$ cat config.mk
export PLATFORM = ihp-sg13g2
export DESIGN_NAME = sound_arbiter
export DESIGN_NICKNAME = d
export VERILOG_FILES = /design/src/rtl/vga_sound_pkg.sv /design/src/rtl/sound_arbiter_tone_gen.sv /design/src/rtl/sound_arbiter.sv
export SDC_FILE = /design/constraint.sdc
export NUM_CORES = 1
export LEC_CHECK = 0
export ABC_AREA = 1
export BUFFER_PORTS_ARGS = -buffer_cell sg13g2_buf_2
export CORE_MARGIN = 20
export CORE_UTILIZATION = 37
export DETAILED_ROUTE_END_ITERATION = 12
export HOLD_SLACK_MARGIN = 0.05
export PLACE_DENSITY = 0.58
export SYNTH_ARGS = -nofsm -noshare
export SYNTH_HDL_FRONTEND = slang
export SYNTH_SLANG_ARGS = --single-unit
$ cat constraint.sdc
create_clock -name clk_in -period 2.55 [get_ports clk_in]
set_clock_uncertainty 0.1 [all_clocks]
set_input_delay 0.1275 -clock clk_in [delete_from_list [all_inputs] [get_ports clk_in]]
set_output_delay 0.1275 -clock clk_in [all_outputs]
set_load 0.05 [all_outputs]
$ cat src/rtl/vga_sound_pkg.sv
// Shared IDs, FSM encoding, default tone constants and counter widths
// for the game sound arbiter.
package vga_sound_pkg;

  // Sound identifiers; the numeric value doubles as the priority.
  typedef enum logic [1:0] {
    SND_NONE   = 2'd0,
    SND_BOUNCE = 2'd1,
    SND_SCORE  = 2'd2,
    SND_MISS   = 2'd3
  } snd_id_t;

  typedef enum logic [1:0] {
    IDLE = 2'd0,
    TONE = 2'd1,
    GAP  = 2'd2
  } state_t;

  // Counter widths.
  localparam int HALF_W = 17;  // half-period counter, holds up to 113636
  localparam int PRE_W  = 16;  // 1 ms prescaler
  localparam int DUR_W  = 9;   // duration counter in ms

  // Board defaults for a 50 MHz clk_in.
  localparam int unsigned DEF_TICK_DIV    = 50000;
  localparam int unsigned DEF_BOUNCE_HALF = 28409;
  localparam int unsigned DEF_SCORE_HALF  = 14204;
  localparam int unsigned DEF_MISS1_HALF  = 56818;
  localparam int unsigned DEF_MISS2_HALF  = 113636;
  localparam int unsigned DEF_BOUNCE_MS   = 40;
  localparam int unsigned DEF_SCORE_MS    = 60;
  localparam int unsigned DEF_MISS1_MS    = 150;
  localparam int unsigned DEF_MISS2_MS    = 250;
  localparam int unsigned DEF_GAP_MS      = 10;

  // Pending bit layout: [0] bounce, [1] score, [2] miss.
  function automatic snd_id_t highest_pending(input logic [2:0] pend);
    snd_id_t id;
    if (pend[2])      id = SND_MISS;
    else if (pend[1]) id = SND_SCORE;
    else if (pend[0]) id = SND_BOUNCE;
    else              id = SND_NONE;
    return id;
  endfunction

  function automatic logic [2:0] id_mask(input snd_id_t id);
    logic [2:0] m;
    case (id)
      SND_BOUNCE: m = 3'b001;
      SND_SCORE:  m = 3'b010;
      SND_MISS:   m = 3'b100;
      default:    m = 3'b000;
    endcase
    return m;
  endfunction

endpackage

$ cat src/rtl/sound_arbiter_tone_gen.sv
// Loadable half-period square-wave generator. A load restarts the wave low;
// the first toggle then follows exactly half_val enabled cycles later.
module tone_gen
  import vga_sound_pkg::*;
(
  input  logic              clk_in,
  input  logic              reset,
  input  logic              load,
  input  logic [HALF_W-1:0] half_val,
  input  logic              enable,
  input  logic              clr,
  output logic              sq
);

  logic [HALF_W-1:0] r_half_m1;
  logic [HALF_W-1:0] r_cnt;
  logic              r_sq;

  // Half-period down-counter: reload and toggle when it reaches zero.
  // NOTE: sequential state uses non-blocking assignments so every register samples pre-edge values.
  always_ff @(posedge clk_in or posedge reset) begin
    if (reset) begin
      r_half_m1 <= '0;
      r_cnt     <= '0;
      r_sq      <= 1'b0;
    end else if (clr) begin
      r_cnt <= '0;
      r_sq  <= 1'b0;
    end else if (load) begin
      // Counting HALF-1 down to 0 gives a toggle every HALF cycles.
      r_half_m1 <= half_val - HALF_W'(1);
      r_cnt     <= half_val - HALF_W'(1);
      r_sq      <= 1'b0;
    end else if (enable) begin
      if (r_cnt == '0) begin
        r_cnt <= r_half_m1;
        r_sq  <= ~r_sq;
      end else begin
        r_cnt <= r_cnt - HALF_W'(1);
      end
    end
  end

  assign sq = r_sq;

endmodule

$ cat src/rtl/sound_arbiter.sv
// Shares the speaker pin among bounce, score and miss sounds with
// fixed-priority preemption, one-deep pending per requester and a
// silence gap after each completed sound.
module sound_arbiter
  import vga_sound_pkg::*;
#(
  parameter int unsigned TICK_DIV    = DEF_TICK_DIV,
  parameter int unsigned BOUNCE_HALF = DEF_BOUNCE_HALF,
  parameter int unsigned SCORE_HALF  = DEF_SCORE_HALF,
  parameter int unsigned MISS1_HALF  = DEF_MISS1_HALF,
  parameter int unsigned MISS2_HALF  = DEF_MISS2_HALF,
  parameter int unsigned BOUNCE_MS   = DEF_BOUNCE_MS,
  parameter int unsigned SCORE_MS    = DEF_SCORE_MS,
  parameter int unsigned MISS1_MS    = DEF_MISS1_MS,
  parameter int unsigned MISS2_MS    = DEF_MISS2_MS,
  parameter int unsigned GAP_MS      = DEF_GAP_MS
) (
  input  logic       clk_in,
  input  logic       reset,
  input  logic       req_bounce,
  input  logic       req_score,
  input  logic       req_miss,
  input  logic       mute,
  output logic       speaker,
  output logic       busy,
  output logic [1:0] active_id
);

  // Parameter range checks against the counter widths.
  if (TICK_DIV < 1 || TICK_DIV > (1 << PRE_W)) begin : g_bad_tick
    $error("TICK_DIV does not fit the prescaler");
  end
  if (BOUNCE_HALF < 1 || BOUNCE_HALF > (1 << HALF_W) ||
      SCORE_HALF  < 1 || SCORE_HALF  > (1 << HALF_W) ||
      MISS1_HALF  < 1 || MISS1_HALF  > (1 << HALF_W) ||
      MISS2_HALF  < 1 || MISS2_HALF  > (1 << HALF_W)) begin : g_bad_half
    $error("half-period parameter does not fit the half counter");
  end
  if (BOUNCE_MS < 1 || BOUNCE_MS >= (1 << DUR_W) ||
      SCORE_MS  < 1 || SCORE_MS  >= (1 << DUR_W) ||
      MISS1_MS  < 1 || MISS1_MS  >= (1 << DUR_W) ||
      MISS2_MS  < 1 || MISS2_MS  >= (1 << DUR_W) ||
      GAP_MS    < 1 || GAP_MS    >= (1 << DUR_W)) begin : g_bad_ms
    $error("duration parameter does not fit the duration counter");
  end

  localparam logic [HALF_W-1:0] BOUNCE_HALF_V = HALF_W'(BOUNCE_HALF);
  localparam logic [HALF_W-1:0] SCORE_HALF_V  = HALF_W'(SCORE_HALF);
  localparam logic [HALF_W-1:0] MISS1_HALF_V  = HALF_W'(MISS1_HALF);
  localparam logic [HALF_W-1:0] MISS2_HALF_V  = HALF_W'(MISS2_HALF);
  localparam logic [DUR_W-1:0]  BOUNCE_MS_V   = DUR_W'(BOUNCE_MS);
  localparam logic [DUR_W-1:0]  SCORE_MS_V    = DUR_W'(SCORE_MS);
  localparam logic [DUR_W-1:0]  MISS1_MS_V    = DUR_W'(MISS1_MS);
  localparam logic [DUR_W-1:0]  MISS2_MS_V    = DUR_W'(MISS2_MS);
  localparam logic [DUR_W-1:0]  GAP_MS_V      = DUR_W'(GAP_MS);
  localparam logic [PRE_W-1:0]  TICK_LAST     = PRE_W'(TICK_DIV - 1);

  logic [2:0]        w_req;
  logic [2:0]        w_rise;
  logic [2:0]        r_req_d;
  logic [2:0]        r_pend;
  logic [2:0]        w_pend_clr;
  state_t            r_state;
  state_t            w_state_nxt;
  snd_id_t           r_active;
  snd_id_t           w_active_nxt;
  snd_id_t           w_top;
  logic [DUR_W-1:0]  r_dur;
  logic [DUR_W-1:0]  w_dur_nxt;
  logic              r_note2;
  logic              w_note2_nxt;
  logic [PRE_W-1:0]  r_pre;
  logic              w_tick;
  logic              w_pre_clr;
  logic              w_start;
  logic [HALF_W-1:0] w_start_half;
  logic [DUR_W-1:0]  w_start_dur;
  logic              w_tone_load;
  logic              w_tone_clr;
  logic [HALF_W-1:0] w_tone_half;
  logic              w_spk;

  assign w_req  = {req_miss, req_score, req_bounce};
  assign w_rise = w_req & ~r_req_d;
  assign w_top  = highest_pending(r_pend);
  assign w_tick = (r_state != IDLE) && (r_pre == TICK_LAST);

  // Rising-edge detect on the request inputs.
  // NOTE: reset to 1 so a request already high at reset release is not seen as a new edge.
  always_ff @(posedge clk_in or posedge reset) begin
    if (reset) r_req_d <= 3'b111;
    else       r_req_d <= w_req;
  end

  // One-deep pending flags: set on a rise, cleared when that sound starts.
  always_ff @(posedge clk_in or posedge reset) begin
    if (reset) r_pend <= 3'b000;
    else       r_pend <= (r_pend & ~w_pend_clr) | w_rise;
  end

  // 1 ms prescaler; restarted whenever a sound starts, idle while IDLE.
  always_ff @(posedge clk_in or posedge reset) begin
    if (reset)                r_pre <= '0;
    else if (w_pre_clr)       r_pre <= '0;
    else if (r_state != IDLE) r_pre <= w_tick ? '0 : r_pre + PRE_W'(1);
  end

  // Start parameters for the highest pending sound.
  always_comb begin
    w_start_half = '0;
    w_start_dur  = '0;
    case (w_top)
      SND_BOUNCE: begin w_start_half = BOUNCE_HALF_V; w_start_dur = BOUNCE_MS_V; end
      SND_SCORE:  begin w_start_half = SCORE_HALF_V;  w_start_dur = SCORE_MS_V;  end
      SND_MISS:   begin w_start_half = MISS1_HALF_V;  w_start_dur = MISS1_MS_V;  end
      default:    ;
    endcase
  end

  // FSM next state, arbitration and tone-generator control.
  // NOTE: every signal driven here gets a default first so no latch is inferred.
  always_comb begin
    w_state_nxt  = r_state;
    w_active_nxt = r_active;
    w_dur_nxt    = r_dur;
    w_note2_nxt  = r_note2;
    w_start      = 1'b0;
    w_pre_clr    = 1'b0;
    w_tone_load  = 1'b0;
    w_tone_clr   = 1'b0;
    w_tone_half  = '0;
    w_pend_clr   = 3'b000;

    unique case (r_state)
      IDLE: begin
        if (w_top != SND_NONE) w_start = 1'b1;
      end
      TONE: begin
        if (w_top > r_active) begin
          // Strictly higher priority preempts; the current sound is dropped.
          w_start = 1'b1;
        end else if (w_tick && r_dur == DUR_W'(1)) begin
          if (r_active == SND_MISS && !r_note2) begin
            w_note2_nxt = 1'b1;
            w_dur_nxt   = MISS2_MS_V;
            w_tone_load = 1'b1;
            w_tone_half = MISS2_HALF_V;
          end else begin
            w_note2_nxt  = 1'b0;
            w_active_nxt = SND_NONE;
            w_dur_nxt    = GAP_MS_V;
            w_tone_clr   = 1'b1;
            w_state_nxt  = GAP;
          end
        end else if (w_tick) begin
          w_dur_nxt = r_dur - DUR_W'(1);
        end
      end
      GAP: begin
        // Pending sounds never shorten the gap.
        if (w_tick) begin
          if (r_dur == DUR_W'(1)) begin
            w_dur_nxt   = '0;
            w_state_nxt = IDLE;
          end else begin
            w_dur_nxt = r_dur - DUR_W'(1);
          end
        end
      end
      default: w_state_nxt = IDLE;
    endcase

    if (w_start) begin
      w_state_nxt  = TONE;
      w_active_nxt = w_top;
      w_dur_nxt    = w_start_dur;
      w_note2_nxt  = 1'b0;
      w_pre_clr    = 1'b1;
      w_tone_load  = 1'b1;
      w_tone_clr   = 1'b0;
      w_tone_half  = w_start_half;
      w_pend_clr   = id_mask(w_top);
    end
  end

  // FSM and sound-tracking registers.
  always_ff @(posedge clk_in or posedge reset) begin
    if (reset) begin
      r_state  <= IDLE;
      r_active <= SND_NONE;
      r_dur    <= '0;
      r_note2  <= 1'b0;
    end else begin
      r_state  <= w_state_nxt;
      r_active <= w_active_nxt;
      r_dur    <= w_dur_nxt;
      r_note2  <= w_note2_nxt;
    end
  end

  tone_gen u_tone_gen (
    .clk_in   (clk_in),
    .reset    (reset),
    .load     (w_tone_load),
    .half_val (w_tone_half),
    .enable   (r_state == TONE),
    .clr      (w_tone_clr),
    .sq       (w_spk)
  );

  assign speaker   = w_spk & ~mute;
  assign busy      = (r_state != IDLE) | (|r_pend);
  assign active_id = r_active;

endmodule

* Yosys cells after proc, flatten, opt, wreduce, memory -nomap -nowiden
Index checks and enable logic that the tools add are counted.
** Operators by class
- Add/sub/neg operators :: 4
- $lt $le $gt $ge :: 1
- Equal/unequal tests :: 17
- Muxes and demuxes :: 61
- Bitwise operators :: 10
- Reduce and logical (&&, ||, !) cells :: 21
** Operators by type and width (number)
- $mux 17 :: 9
- $mux 9 :: 6
- $mux 16 :: 3
- $pmux 16 s3 :: 1
- $sub 17x1->17 const B :: 2
- $mux 2 :: 13
- $pmux 8 s3 :: 1
- $mux 1 :: 22
- $pmux 9 s2 :: 1
- $logic_not 17->1 :: 1
- $add 16x1->16 const B :: 1
- $eq 16x16->1 const B :: 1
- $ne 3x3->1 const B :: 5
- $reduce_bool 2->1 :: 5
- $eq 9x1->1 const B :: 1
- $pmux 3 s3 :: 1
- $reduce_bool 3->1 :: 3
- $sub 9x1->9 const B :: 1
- $eq 2x2->1 const B :: 4
- $mux 8 :: 1
- $reduce_and 4->1 :: 2
- $and 3x3->3 :: 2
- $ne 2x2->1 const B :: 3
- $not 3->3 :: 2
- 17 further kinds :: 23
** Word-level totals
- Bits in registers :: 71
- Bits of input ports :: 6
- Output and inout port bits :: 4
- Word-level logic and storage cells :: 124

* Longest topological paths before layout
Gate-level depths: netlist of run 1.
- Depth after elaboration :: 10
- Depth in mapped cells :: 15
- Gate-level depth less buffers :: 15

* By module
From an unflattened synthesis of run 1, not the netlist that was laid out.
** Unflattened totals
- Cell total of the unflattened synthesis :: 555
- Area total of the unflattened synthesis :: 7517.0 sq um
** Modules (own cells, without submodules)
- tone_gen :: times used 1, cells an instance 289, area each 3835.6 sq um, seq. area each 1714.6 sq um
- sound_arbiter :: times used 1, cells an instance 266, area each 3681.4 sq um, seq. area each 1763.6 sq um

* Least setup slack after synthesis of run 1
Ideal clock, no wire load.
- Path type :: register -> register
- Start point :: reg u_tone_gen.r_cnt[1]
- End point :: reg u_tone_gen.r_cnt[0]
- Library setup time :: 134 ps
- Arrival :: 1559 ps
- Required time :: 2316 ps
- Path slack :: 757 ps
- Stages on the path, launching flop included :: 12
- Path buffers :: 0
- Period minus slack after synthesis :: 1793 ps
- Cell sequence :: dfrbpq_1 -> nor2_2 -> nand4_1 -> nor3_2 -> nand4_1 -> nor3_2 -> nand3_1 -> nor2_2 -> a21oi_1 -> nand2_1 -> nand2_1 -> o21ai_1
** Between the ends
- Longest elaborated chain between the ends :: 5
** RTL lines
- start, declared :: line sound_arbiter_tone_gen.sv:16 : logic [HALF_W-1:0] r_cnt;
- start signal, assigned :: line sound_arbiter_tone_gen.sv:32 : r_cnt <= half_val - HALF_W'(1);
- start signal, assigned :: line sound_arbiter_tone_gen.sv:36 : r_cnt <= r_half_m1;
- start signal, assigned :: line sound_arbiter_tone_gen.sv:39 : r_cnt <= r_cnt - HALF_W'(1);
- $logic_not 17->1 :: line sound_arbiter_tone_gen.sv:35 : if (r_cnt == '0) begin
- $mux 17 :: line sound_arbiter_tone_gen.sv:35
- $mux 17 :: line sound_arbiter_tone_gen.sv:34 : end else if (enable) begin
- $mux 17 :: line sound_arbiter_tone_gen.sv:29 : end else if (load) begin
- $mux 17 :: line sound_arbiter_tone_gen.sv:26 : end else if (clr) begin
No other way between the ends. The select of a mux whose other input is x is not followed.
A chain may end at the register's enable or synchronous reset.

* Final worst setup path of run 1
Same ends and word-level chain as after synthesis.

==> results.sh, run 1 <==
export IMPL_status="finished with violations"
export IMPL_violations="max-fanout violations"
export IMPL_drv_fanout=1
export IMPL_root_buffer="buf_4"
export IMPL_cp_slowest_stage_delay_ns=0.27
export IMPL_ir_drop_v=0.0174
export IMPL_rsz0062_at_grt="no"
export IMPL_drc=0
export IMPL_syn_inst=448
export IMPL_grt_pass1_wl_um=17900
export IMPL_path_max_fanout=5
export IMPL_p_total_uw=2130
export IMPL_dieWidth_um=170
export IMPL_area_growth_pct=11.6
export IMPL_gp_congestion=0.463
export IMPL_cpMaxStageDelayCell="nand4_1"
export IMPL_clk_latency_ns=0.33
export IMPL_setup_viol_count_final=0
export IMPL_avgSynthCellArea_um2=14.0
export IMPL_critPathCaptureType="flip-flop"
export IMPL_cts_max_level=4
export IMPL_finalHoldViolations=0
export IMPL_synth_top_area_cell="dfrbpq_1"
export IMPL_maxSlewViolCount=0
export IMPL_post_cts_repair_setup_buffers=0
export IMPL_tightest_slew_ns=0.351
export IMPL_yosysUniqueCellTypes=27
export IMPL_regArea_mm2=0.00318
export IMPL_ios=10
export IMPL_first_iter_violations=90
export IMPL_synth_area_leaders="dfrbpq_1 51%, nand2_1 12%, inv_1 6.3%"
export IMPL_synth_seq_cells=65
export IMPL_ctsResizeCount=0
export IMPL_crit_family="simple AND/OR/NAND/NOR gates"
export IMPL_numClockSinks=65
export IMPL_period_minus_slack_ns=2.25
export IMPL_vias=2959
export IMPL_fp_coreArea_mm2=0.0162
export IMPL_r2r_end="u_tone_gen.r_cnt[0]"
export IMPL_fin_setup_tns_ns=0
export IMPL_hold_depth=3
export IMPL_worstSetupPathType="reg2reg"
export IMPL_stdcell_count=510
export IMPL_yosys_warnings=1
export IMPL_wl_um=10700
export IMPL_via_per_inst=5.80
export IMPL_reg2regPathDepth=12
export IMPL_start_util=0.387
export IMPL_syn_area_mm2=0.00626
export IMPL_p_leak_uw=0.602
export IMPL_hp_class="in2reg"
export IMPL_rows=33
export IMPL_nets=503
export IMPL_clockBufferDepth=2
export IMPL_drive_above_1_share=0.0647
export IMPL_die_h_um=170
export IMPL_postRouteAntennaNets=0
export IMPL_cts_tree="done"
export IMPL_timing_rr_start="u_tone_gen.r_cnt[1]"
export IMPL_startpoint_type="flip-flop"
export IMPL_whs_ns=0.167
export IMPL_ys_seq_area_frac=0.508
export IMPL_min_from="req_miss"
export IMPL_drt_wirelength_per_cell_um=20.9
export IMPL_multi_input_area_mm2=0.00262
export IMPL_crit_arrival_ns=2.35
export IMPL_dr_pass1_iters=5
export IMPL_port_buffers=9
export IMPL_dieArea_mm2=0.0289
export IMPL_clk_pin_slew_ns=0.03
export IMPL_grt_pass1_vias=3079
export IMPL_max_clock_freq_ghz=0.444
export IMPL_worstHoldEndpoint="r_req_d[2]"
export IMPL_dpl_hpwl_um=8110
export IMPL_grt_antenna_before_repair=0
export IMPL_grt_max_degree=17
export IMPL_reg2reg_slack_ns=0.30
export IMPL_timing_final_crit_share=0.884
export IMPL_cts_buffers=17
export IMPL_slew_headroom=0.860
export IMPL_synthDominantCellAreaShare=0.508
export IMPL_worst_ep_required_time_ns=2.65
export IMPL_critical_path_cell_chain="nor2_2, nand4_1, nor3_2, nand4_1, nor3_2, nand3_1, nor2_2, buf_1, a21oi_1, nand2_1, nand2_1, o21ai_1"
export IMPL_grt_overflow_total=0
export IMPL_power_density_mw_per_mm2=305
export IMPL_placed_cells=474
export IMPL_track_usage=0.0545
export IMPL_synth_nets=454
export IMPL_nWellTaps=0
export IMPL_diodes=0
export IMPL_drv_cap=0
export IMPL_crit_buf_inv=1
export IMPL_fillers=1014
-- layout by cell type, fill, tap and decap left out --
master / count
buf_1: 22
a21o_1: 5
dlygate4sd3_1: 4
a21oi_1: 22
nand3_1: 15
or2_1: 1
nand3b_1: 1
nand2_1: 105
inv_1: 87
nand4_1: 9
and3_1: 2
nor2_2: 2
nor4_1: 4
buf_4: 1
nor2b_1: 7
nor3_2: 2
dfrbpq_1: 65
nand2b_1: 5
and2_1: 2
inv_2: 1
a22oi_1: 4
buf_8: 16
xor2_1: 2
a21oi_2: 1
nor3_1: 18
nor2_1: 51
o21ai_1: 37
buf_2: 10
xnor2_1: 9
-- cells by family (layout without fill, tap and decap cells) --
family / count (synthesis) / count (layout) / synth area share
buf+inv: 79 / 141 / 0.0736
compound gates: 69 / 69 / 0.105
flops: 65 / 65 / 0.508
simple gates: 224 / 224 / 0.288
xor+xnor: 11 / 11 / 0.0255
-- synth_stat cells (all sizes together) --
| master | count |
|---|---|
| nor2b | 7 |
| a21oi | 23 |
| nor3 | 20 |
| xor2 | 2 |
| buf | 6 |
| and3 | 2 |
| a21o | 5 |
| nand2b | 5 |
| nor4 | 4 |
| a22oi | 4 |
| or2 | 1 |
| xnor2 | 9 |
| o21ai | 37 |
| nand3 | 15 |
| nor2 | 53 |
| nand4 | 9 |
| nand2 | 105 |
| dfrbpq | 65 |
| nand3b | 1 |
| inv | 73 |
| and2 | 2 |
-- report_power, final --
group	internal, uW	switching, uW	total (uW)
Sequential	1320	0.295	1320
Combinational	7.92	15.2	23.2
Clock	490	302	793
Total	1820	318	2130
-- worst max path at each step --
stage | start | end | slack, ns | cells after the start
5_1_grt | u_tone_gen.r_cnt[1] | u_tone_gen.r_cnt[8] | 0.05 | 12
3_3_place_gp | u_tone_gen.r_cnt[1] | u_tone_gen.r_cnt[0] | 0.36 | 12
3_5_place_dp | u_tone_gen.r_cnt[1] | u_tone_gen.r_cnt[0] | 0.31 | 12
4_1_cts | u_tone_gen.r_cnt[1] | u_tone_gen.r_cnt[0] | 0.30 | 12
6_report | u_tone_gen.r_cnt[1] | u_tone_gen.r_cnt[0] | 0.30 | 12
2_1_floorplan | u_tone_gen.r_cnt[1] | u_tone_gen.r_cnt[0] | 0.76 | 11
-- sequential cells by signal (all words and copies together) (netlist names) --
| name | flops |
|---|---|
| u_tone_gen.r_half_m1 | 11 |
| r_note2 | 1 |
| r_dur | 9 |
| u_tone_gen.sq | 1 |
| r_req_d | 3 |
| r_pend | 3 |
| u_tone_gen.r_cnt | 17 |
| r_pre | 16 |
| active_id | 2 |
| r_state | 2 |
-- per-stage QoR --
step | utilization | setup slack (ns) | instance area [um^2]
after floorplan | - | 0.757 | 6260
after global placement | 0.399 | 0.361 | 6450
after detailed placement | 0.399 | 0.308 | 6450
after CTS | 0.432 | 0.304 | 6990
after global routing | 0.432 | 0.0522 | 6990
final | 0.432 | 0.296 | 6990
-- routing by layer --
layer	part of all wire	global-route usage	up-vias	wire [um]
Metal4	0.037	0	4	398
Metal2	0.50	0.133	1301	5340
Metal1	-	-	1595	-
Metal5	0.0033	0	-	35
Metal3	0.46	0.0897	59	4900
-- tightest hold or removal path: stages --
cell and delay [ns]:
dlygate4sd3_1 0.34, buf_2 0.07, inv_1 0.02
-- area by class of cell --
cell class,instances,area share
clock buffers,17,0.0561
clock inverters,15,0.0117
inverters,73,0.0571
multi-input cells,304,0.375
flip-flops and latches,65,0.455
repair buffers,36,0.0452
-- timing repair --
action	CTS	global route
setup endpoints to repair	0	0
hold buffers	4	0
hold endpoints to repair	9	0
Note: power is estimated with default switching activity, not from simulation.
==> run 2: changes to the inputs <==
- CORE_UTILIZATION: 37 -> 61
- CTS_CLUSTER_SIZE: default -> 8
- PLACE_DENSITY: 0.58 -> 0.86
==> run 2 against run 1 <==
The run still ends with max-fanout violations unresolved. Final area is essentially flat. Global-route usage is 2.5 points higher. Sequential power hardly changed. Fmax is 3.5% lower. Core utilization grew 27 points. Clock power shrank 0.8%. Final cell count unchanged. Combinational power is 3% higher. Non-clock buffer count is the same. Critical path type unchanged. Critical endpoint unchanged. Largest power group unchanged.
==> results.sh, run 2 (synthesized netlist as in run 1, its figures left out) <==
export IMPL_ios=10
export IMPL_power_density_mw_per_mm2=305
export IMPL_postRouteAntennaNets=0
export IMPL_via_per_inst=6.25
export IMPL_max_clock_freq_ghz=0.428
export IMPL_diodes=0
export IMPL_gp_congestion=0.469
export IMPL_startpoint_type="flip-flop"
export IMPL_fillers=475
export IMPL_hp_class="in2reg"
export IMPL_drive_above_1_share=0.0627
export IMPL_final_common_cell="nand2_1"
export IMPL_grt_pass1_wl_um=18100
export IMPL_grt_antenna_before_repair=0
export IMPL_finalHoldViolations=0
export IMPL_grt_max_degree=17
export IMPL_worst_ep_required_time_ns=2.64
export IMPL_nWellTaps=0
export IMPL_grt_overflow_total=0
export IMPL_numClockSinks=65
export IMPL_regMostFlops="u_tone_gen.r_cnt"
export IMPL_drc=0
export IMPL_p_leak_uw=0.221
export IMPL_rsz0062_at_grt="no"
export IMPL_dpl_hpwl_um=8250
export IMPL_dieArea_mm2=0.0200
export IMPL_fin_setup_tns_ns=0
export IMPL_ctsResizeCount=0
export IMPL_drv_fanout=1
export IMPL_crit_arrival_ns=2.42
export IMPL_largest_reg_flops=17
export IMPL_timing_final_crit_share=0.916
export IMPL_tightest_slew_ns=0.323
export IMPL_maxSlewViolCount=0
export IMPL_cp_slowest_stage_delay_ns=0.28
export IMPL_vias=3189
export IMPL_ir_drop_v=0.00416
export IMPL_cts_max_level=4
export IMPL_critical_path_cell_chain="nor2_2, nand4_1, nor3_2, nand4_1, nor3_2, nand3_1, nor2_2, buf_1, a21oi_1, nand2_1, nand2_1, o21ai_1"
export IMPL_dieWidth_um=141
export IMPL_path_max_fanout=6
export IMPL_final_cell_mix="105 x nand2_1, 87 x inv_1, 65 x dfrbpq_1"
export IMPL_wl_um=10900
export IMPL_first_iter_violations=221
export IMPL_setup_viol_count_final=0
export IMPL_status="finished with violations"
export IMPL_root_buffer="buf_4"
export IMPL_area_growth_pct=11.6
export IMPL_rows=26
export IMPL_crit_family="simple AND/OR/NAND/NOR gates"
export IMPL_port_buffers=9
export IMPL_clockBufferDepth=2
export IMPL_die_h_um=141
export IMPL_drv_cap=0
export IMPL_slew_headroom=0.871
export IMPL_track_usage=0.0798
export IMPL_clk_pin_slew_ns=0.03
export IMPL_fp_coreArea_mm2=0.00991
export IMPL_dr_pass1_iters=4
export IMPL_top_regs="u_tone_gen.r_cnt x17, r_pre x16, u_tone_gen.r_half_m1 x11"
export IMPL_nets=503
export IMPL_clk_latency_ns=0.33
export IMPL_period_minus_slack_ns=2.34
export IMPL_start_util=0.632
export IMPL_drt_wirelength_per_cell_um=21.4
export IMPL_cpMaxStageDelayCell="nand4_1"
export IMPL_worstSetupPathType="reg2reg"
export IMPL_crit_buf_inv=1
export IMPL_violations="max-fanout violations"
export IMPL_whs_ns=0.174
export IMPL_cts_tree="done"
export IMPL_grt_pass1_vias=3080
export IMPL_cts_buffers=17
export IMPL_critPathCaptureType="flip-flop"
-- run 2: cell types whose count changed in the layout (fill, tap and decap cells not counted) --
cell and change:
buf_1 +1, buf_2 -1
-- run 2: area by class of cell --
class                   count  area (um^2)  share of cell area
multi-input cells         304         2620               0.375
flip-flops and latches     65         3180               0.456
clock buffers              17          392              0.0561
repair buffers             36          314              0.0449
clock inverters            15         81.6              0.0117
inverters                  73          399              0.0571
-- run 2: routing by layer --
layer   track usage  wire length (um)
Metal2        0.210              5490
Metal3        0.121              4740
Metal5            0                 0
Metal4            0               703
-- run 2: where the power goes --
| group | switching [uW] | total [uW] | internal (uW) |
|---|---|---|---|
| logic | 15.8 | 23.8 | 7.98 |
| clock network | 297 | 787 | 490 |
| registers | 0.328 | 1320 | 1320 |
| total | 313 | 2130 | 1820 |
-- run 2: through the flow --
stage               setup slack (ns)   util  instances  cell area (um^2)  total power [uW]
floorplan                      0.757      -        448              6260              1340
global placement               0.384  0.651        474              6450              1350
detailed placement             0.284  0.651        474              6450              1350
CTS                            0.237  0.705        510              6990              2140
global route                  0.0185  0.705        510              6990              2180
finish                         0.214  0.705        510              6990              2130
-- run 2: worst register-to-register path, delay by kind of cell, from the launching register on --
kind	cells	stage delay, ns
AND/OR/NAND/NOR	9	1.46
AO/OA/AOI/OAI	2	0.23
buffers and inverters	1	0.19
flip-flops	1	0.20
-- run 2: worst paths after layout --
check,startpoint,endpoint,slack (ns),depth (start not counted)
worst max-delay path,u_tone_gen.r_cnt[1],u_tone_gen.r_cnt[0],0.21,12
worst min-delay path,req_miss,r_req_d[2],0.17,3
worst max register to register,u_tone_gen.r_cnt[1],u_tone_gen.r_cnt[0],0.21,12
worst min register to register,r_req_d[1],r_pend[1],0.18,2
max in group asynchronous,reset,u_tone_gen.r_cnt[11],1.29,6
min in group asynchronous,reset,r_pend[0],0.42,3
-- run 2: timing repair --
item,4_1_cts,5_1_grt
hold buffers,4,0
endpoints found under the hold margin,9,0
setup buffers,0,0
==> run 3: changes to the inputs <==
- CELL_PAD_IN_SITES_DETAIL_PLACEMENT: default -> 1
- CELL_PAD_IN_SITES_GLOBAL_PLACEMENT: default -> 1
- CORE_UTILIZATION: 61 -> 48
- PLACE_DENSITY: 0.86 -> 0.85
==> run 3 against run 2 <==
The run still ends with max-fanout violations unresolved. Via count shrank 2.8%. Non-clock buffer count is the same. Register-to-register slack gained 0.03 ns. Wire length grew 12%. Final cell count is the same.
==> results.sh, run 3 (synthesized netlist as in run 1, its figures left out) <==
export IMPL_status="finished with violations"
export IMPL_violations="max-fanout violations"
export IMPL_drv_fanout=1
export IMPL_finalHoldViolations=0
export IMPL_worstSetupPathType="reg2reg"
export IMPL_ios=10
export IMPL_tightest_slew_ns=0.345
export IMPL_rows=29
export IMPL_start_util=0.502
export IMPL_wl_metal3_um=5440
export IMPL_first_iter_violations=198
export IMPL_dr_pass1_iters=4
export IMPL_wl_metal4_um=246
export IMPL_fin_setup_tns_ns=0
export IMPL_p_total_uw=2150
export IMPL_dpl_hpwl_um=9290
export IMPL_grt_pass1_wl_um=20200
export IMPL_path_max_fanout=8
export IMPL_final_cell_mix="105 x nand2_1, 87 x inv_1, 65 x dfrbpq_1"
export IMPL_port_buffers=9
export IMPL_fp_coreArea_mm2=0.0125
export IMPL_clk_pin_slew_ns=0.03
export IMPL_drt_wirelength_per_cell_um=24.0
export IMPL_cp_slowest_stage_delay_ns=0.31
export IMPL_clockBufferDepth=2
export IMPL_crit_top_cell="nand2_1"
export IMPL_critPathCaptureType="flip-flop"
export IMPL_crit_arrival_ns=2.42
export IMPL_drc=0
export IMPL_vias=3099
export IMPL_topRoutingLayerUsed="Metal4"
export IMPL_crit_buf_inv=1
export IMPL_regMostFlops="u_tone_gen.r_cnt"
export IMPL_slew_headroom=0.862
export IMPL_rsz0062_at_grt="no"
export IMPL_hp_class="in2reg"
export IMPL_final_area_mm2=0.00699
export IMPL_area_growth_pct=11.6
export IMPL_maxSlewViolCount=0
export IMPL_numClockSinks=65
export IMPL_ir_drop_v=0.00279
export IMPL_nWellTaps=0
export IMPL_grt_max_degree=17
export IMPL_pre_cts_ws_ns=0.286
export IMPL_track_usage=0.0749
export IMPL_diodes=0
export IMPL_drv_cap=0
export IMPL_place_area_mm2=0.00645
export IMPL_nets=503
export IMPL_setup_viol_count_final=0
export IMPL_cts_max_level=4
export IMPL_postRouteAntennaNets=0
export IMPL_via_per_inst=6.08
export IMPL_p_leak_uw=0.320
export IMPL_grt_pass1_vias=3262
export IMPL_setup_ws_ns=0.243
export IMPL_cpMaxStageDelayCell="nand4_1"
export IMPL_startpoint_type="flip-flop"
export IMPL_power_density_mw_per_mm2=307
export IMPL_top_regs="u_tone_gen.r_cnt x17, r_pre x16, u_tone_gen.r_half_m1 x11"
export IMPL_gp_congestion=0.476
export IMPL_critical_path_cell_chain="nor2_2, nand4_1, nor3_2, nand4_1, nor3_2, nand3_1, nor2_2, buf_1, nand2_1, nand3_1, nand2_1, nand2_1, nand2_1"
export IMPL_drive_above_1_share=0.0627
export IMPL_largest_reg_flops=17
export IMPL_grt_overflow_total=0
export IMPL_worst_ep_required_time_ns=2.66
export IMPL_wl_um=12200
export IMPL_timing_final_crit_share=0.905
export IMPL_period_minus_slack_ns=2.31
export IMPL_dieWidth_um=154
export IMPL_max_clock_freq_ghz=0.433
export IMPL_root_buffer="buf_4"
export IMPL_whs_ns=0.169
export IMPL_clk_latency_ns=0.34
export IMPL_dieArea_mm2=0.0238
export IMPL_final_common_cell="nand2_1"
export IMPL_cts_tree="done"
export IMPL_metal2_length_um=6530
export IMPL_cts_buffers=17
export IMPL_die_h_um=154
export IMPL_crit_family="simple AND/OR/NAND/NOR gates"
export IMPL_post_cts_repair_setup_buffers=0
export IMPL_grt_antenna_before_repair=0
==> run 3: cell counts in the layout (fill, tap and decap cells not counted) <==
No cell type changed its count.
==> run 3: layout make-up <==
class / instances / area, um^2
Fill cell: 894 / 5480
Sequential cell: 65 / 3180
Multi-Input combinational cell: 304 / 2620
Inverter: 73 / 399
Clock buffer: 17 / 392
Timing Repair Buffer: 36 / 314
Clock inverter: 15 / 81.6
==> run 3: path summary, 6_finish.rpt <==
| check | endpoint | cells past startpoint | startpoint | slack [ns] |
|---|---|---|---|---|
| max in group asynchronous | u_tone_gen.r_cnt[1] | 5 | reset | 1.39 |
| worst min-delay path | r_req_d[2] | 3 | req_miss | 0.17 |
| worst max register to register | u_tone_gen.r_cnt[9] | 13 | u_tone_gen.r_cnt[0] | 0.24 |
| worst min register to register | r_pend[2] | 2 | r_req_d[2] | 0.17 |
| worst max-delay path | u_tone_gen.r_cnt[9] | 13 | u_tone_gen.r_cnt[0] | 0.24 |
| min in group asynchronous | r_req_d[2] | 3 | reset | 0.41 |
==> run 3: through the flow <==
| stage | util | instances |
|---|---|---|
| floorplan | - | 448 |
| global placement | 0.517 | 474 |
| detailed placement | 0.517 | 474 |
| CTS | 0.560 | 510 |
| global route | 0.560 | 510 |
| finish | 0.560 | 510 |
==> run 3: metal layers <==
layer	up-vias	global-route usage
Metal5	-	0
Metal4	0	0
Metal3	48	0.119
Metal2	1458	0.188
Metal1	1593	-
==> run 3: timing repair <==
item | in CTS | in global routing
endpoints found under the setup margin | 0 | 0
gates resized for setup | 0 | 0
hold buffers | 4 | 0
endpoints found under the hold margin | 9 | 0
==> run 3: power breakdown <==
group,switching (uW),internal (uW)
Combinational,16.3,7.98
Clock,314,490
Sequential,0.353,1320
==> run 3: worst reg2reg max path, stage delays in order, from the launching register on <==
cell      delay, ns
dfrbpq_1       0.21
nor2_2         0.10
nand4_1        0.25
nor3_2         0.22
nand4_1        0.31
nor3_2         0.17
nand3_1        0.18
nor2_2         0.09
buf_1          0.21
nand2_1        0.11
nand3_1        0.06
nand2_1        0.06
nand2_1        0.05
nand2_1        0.07
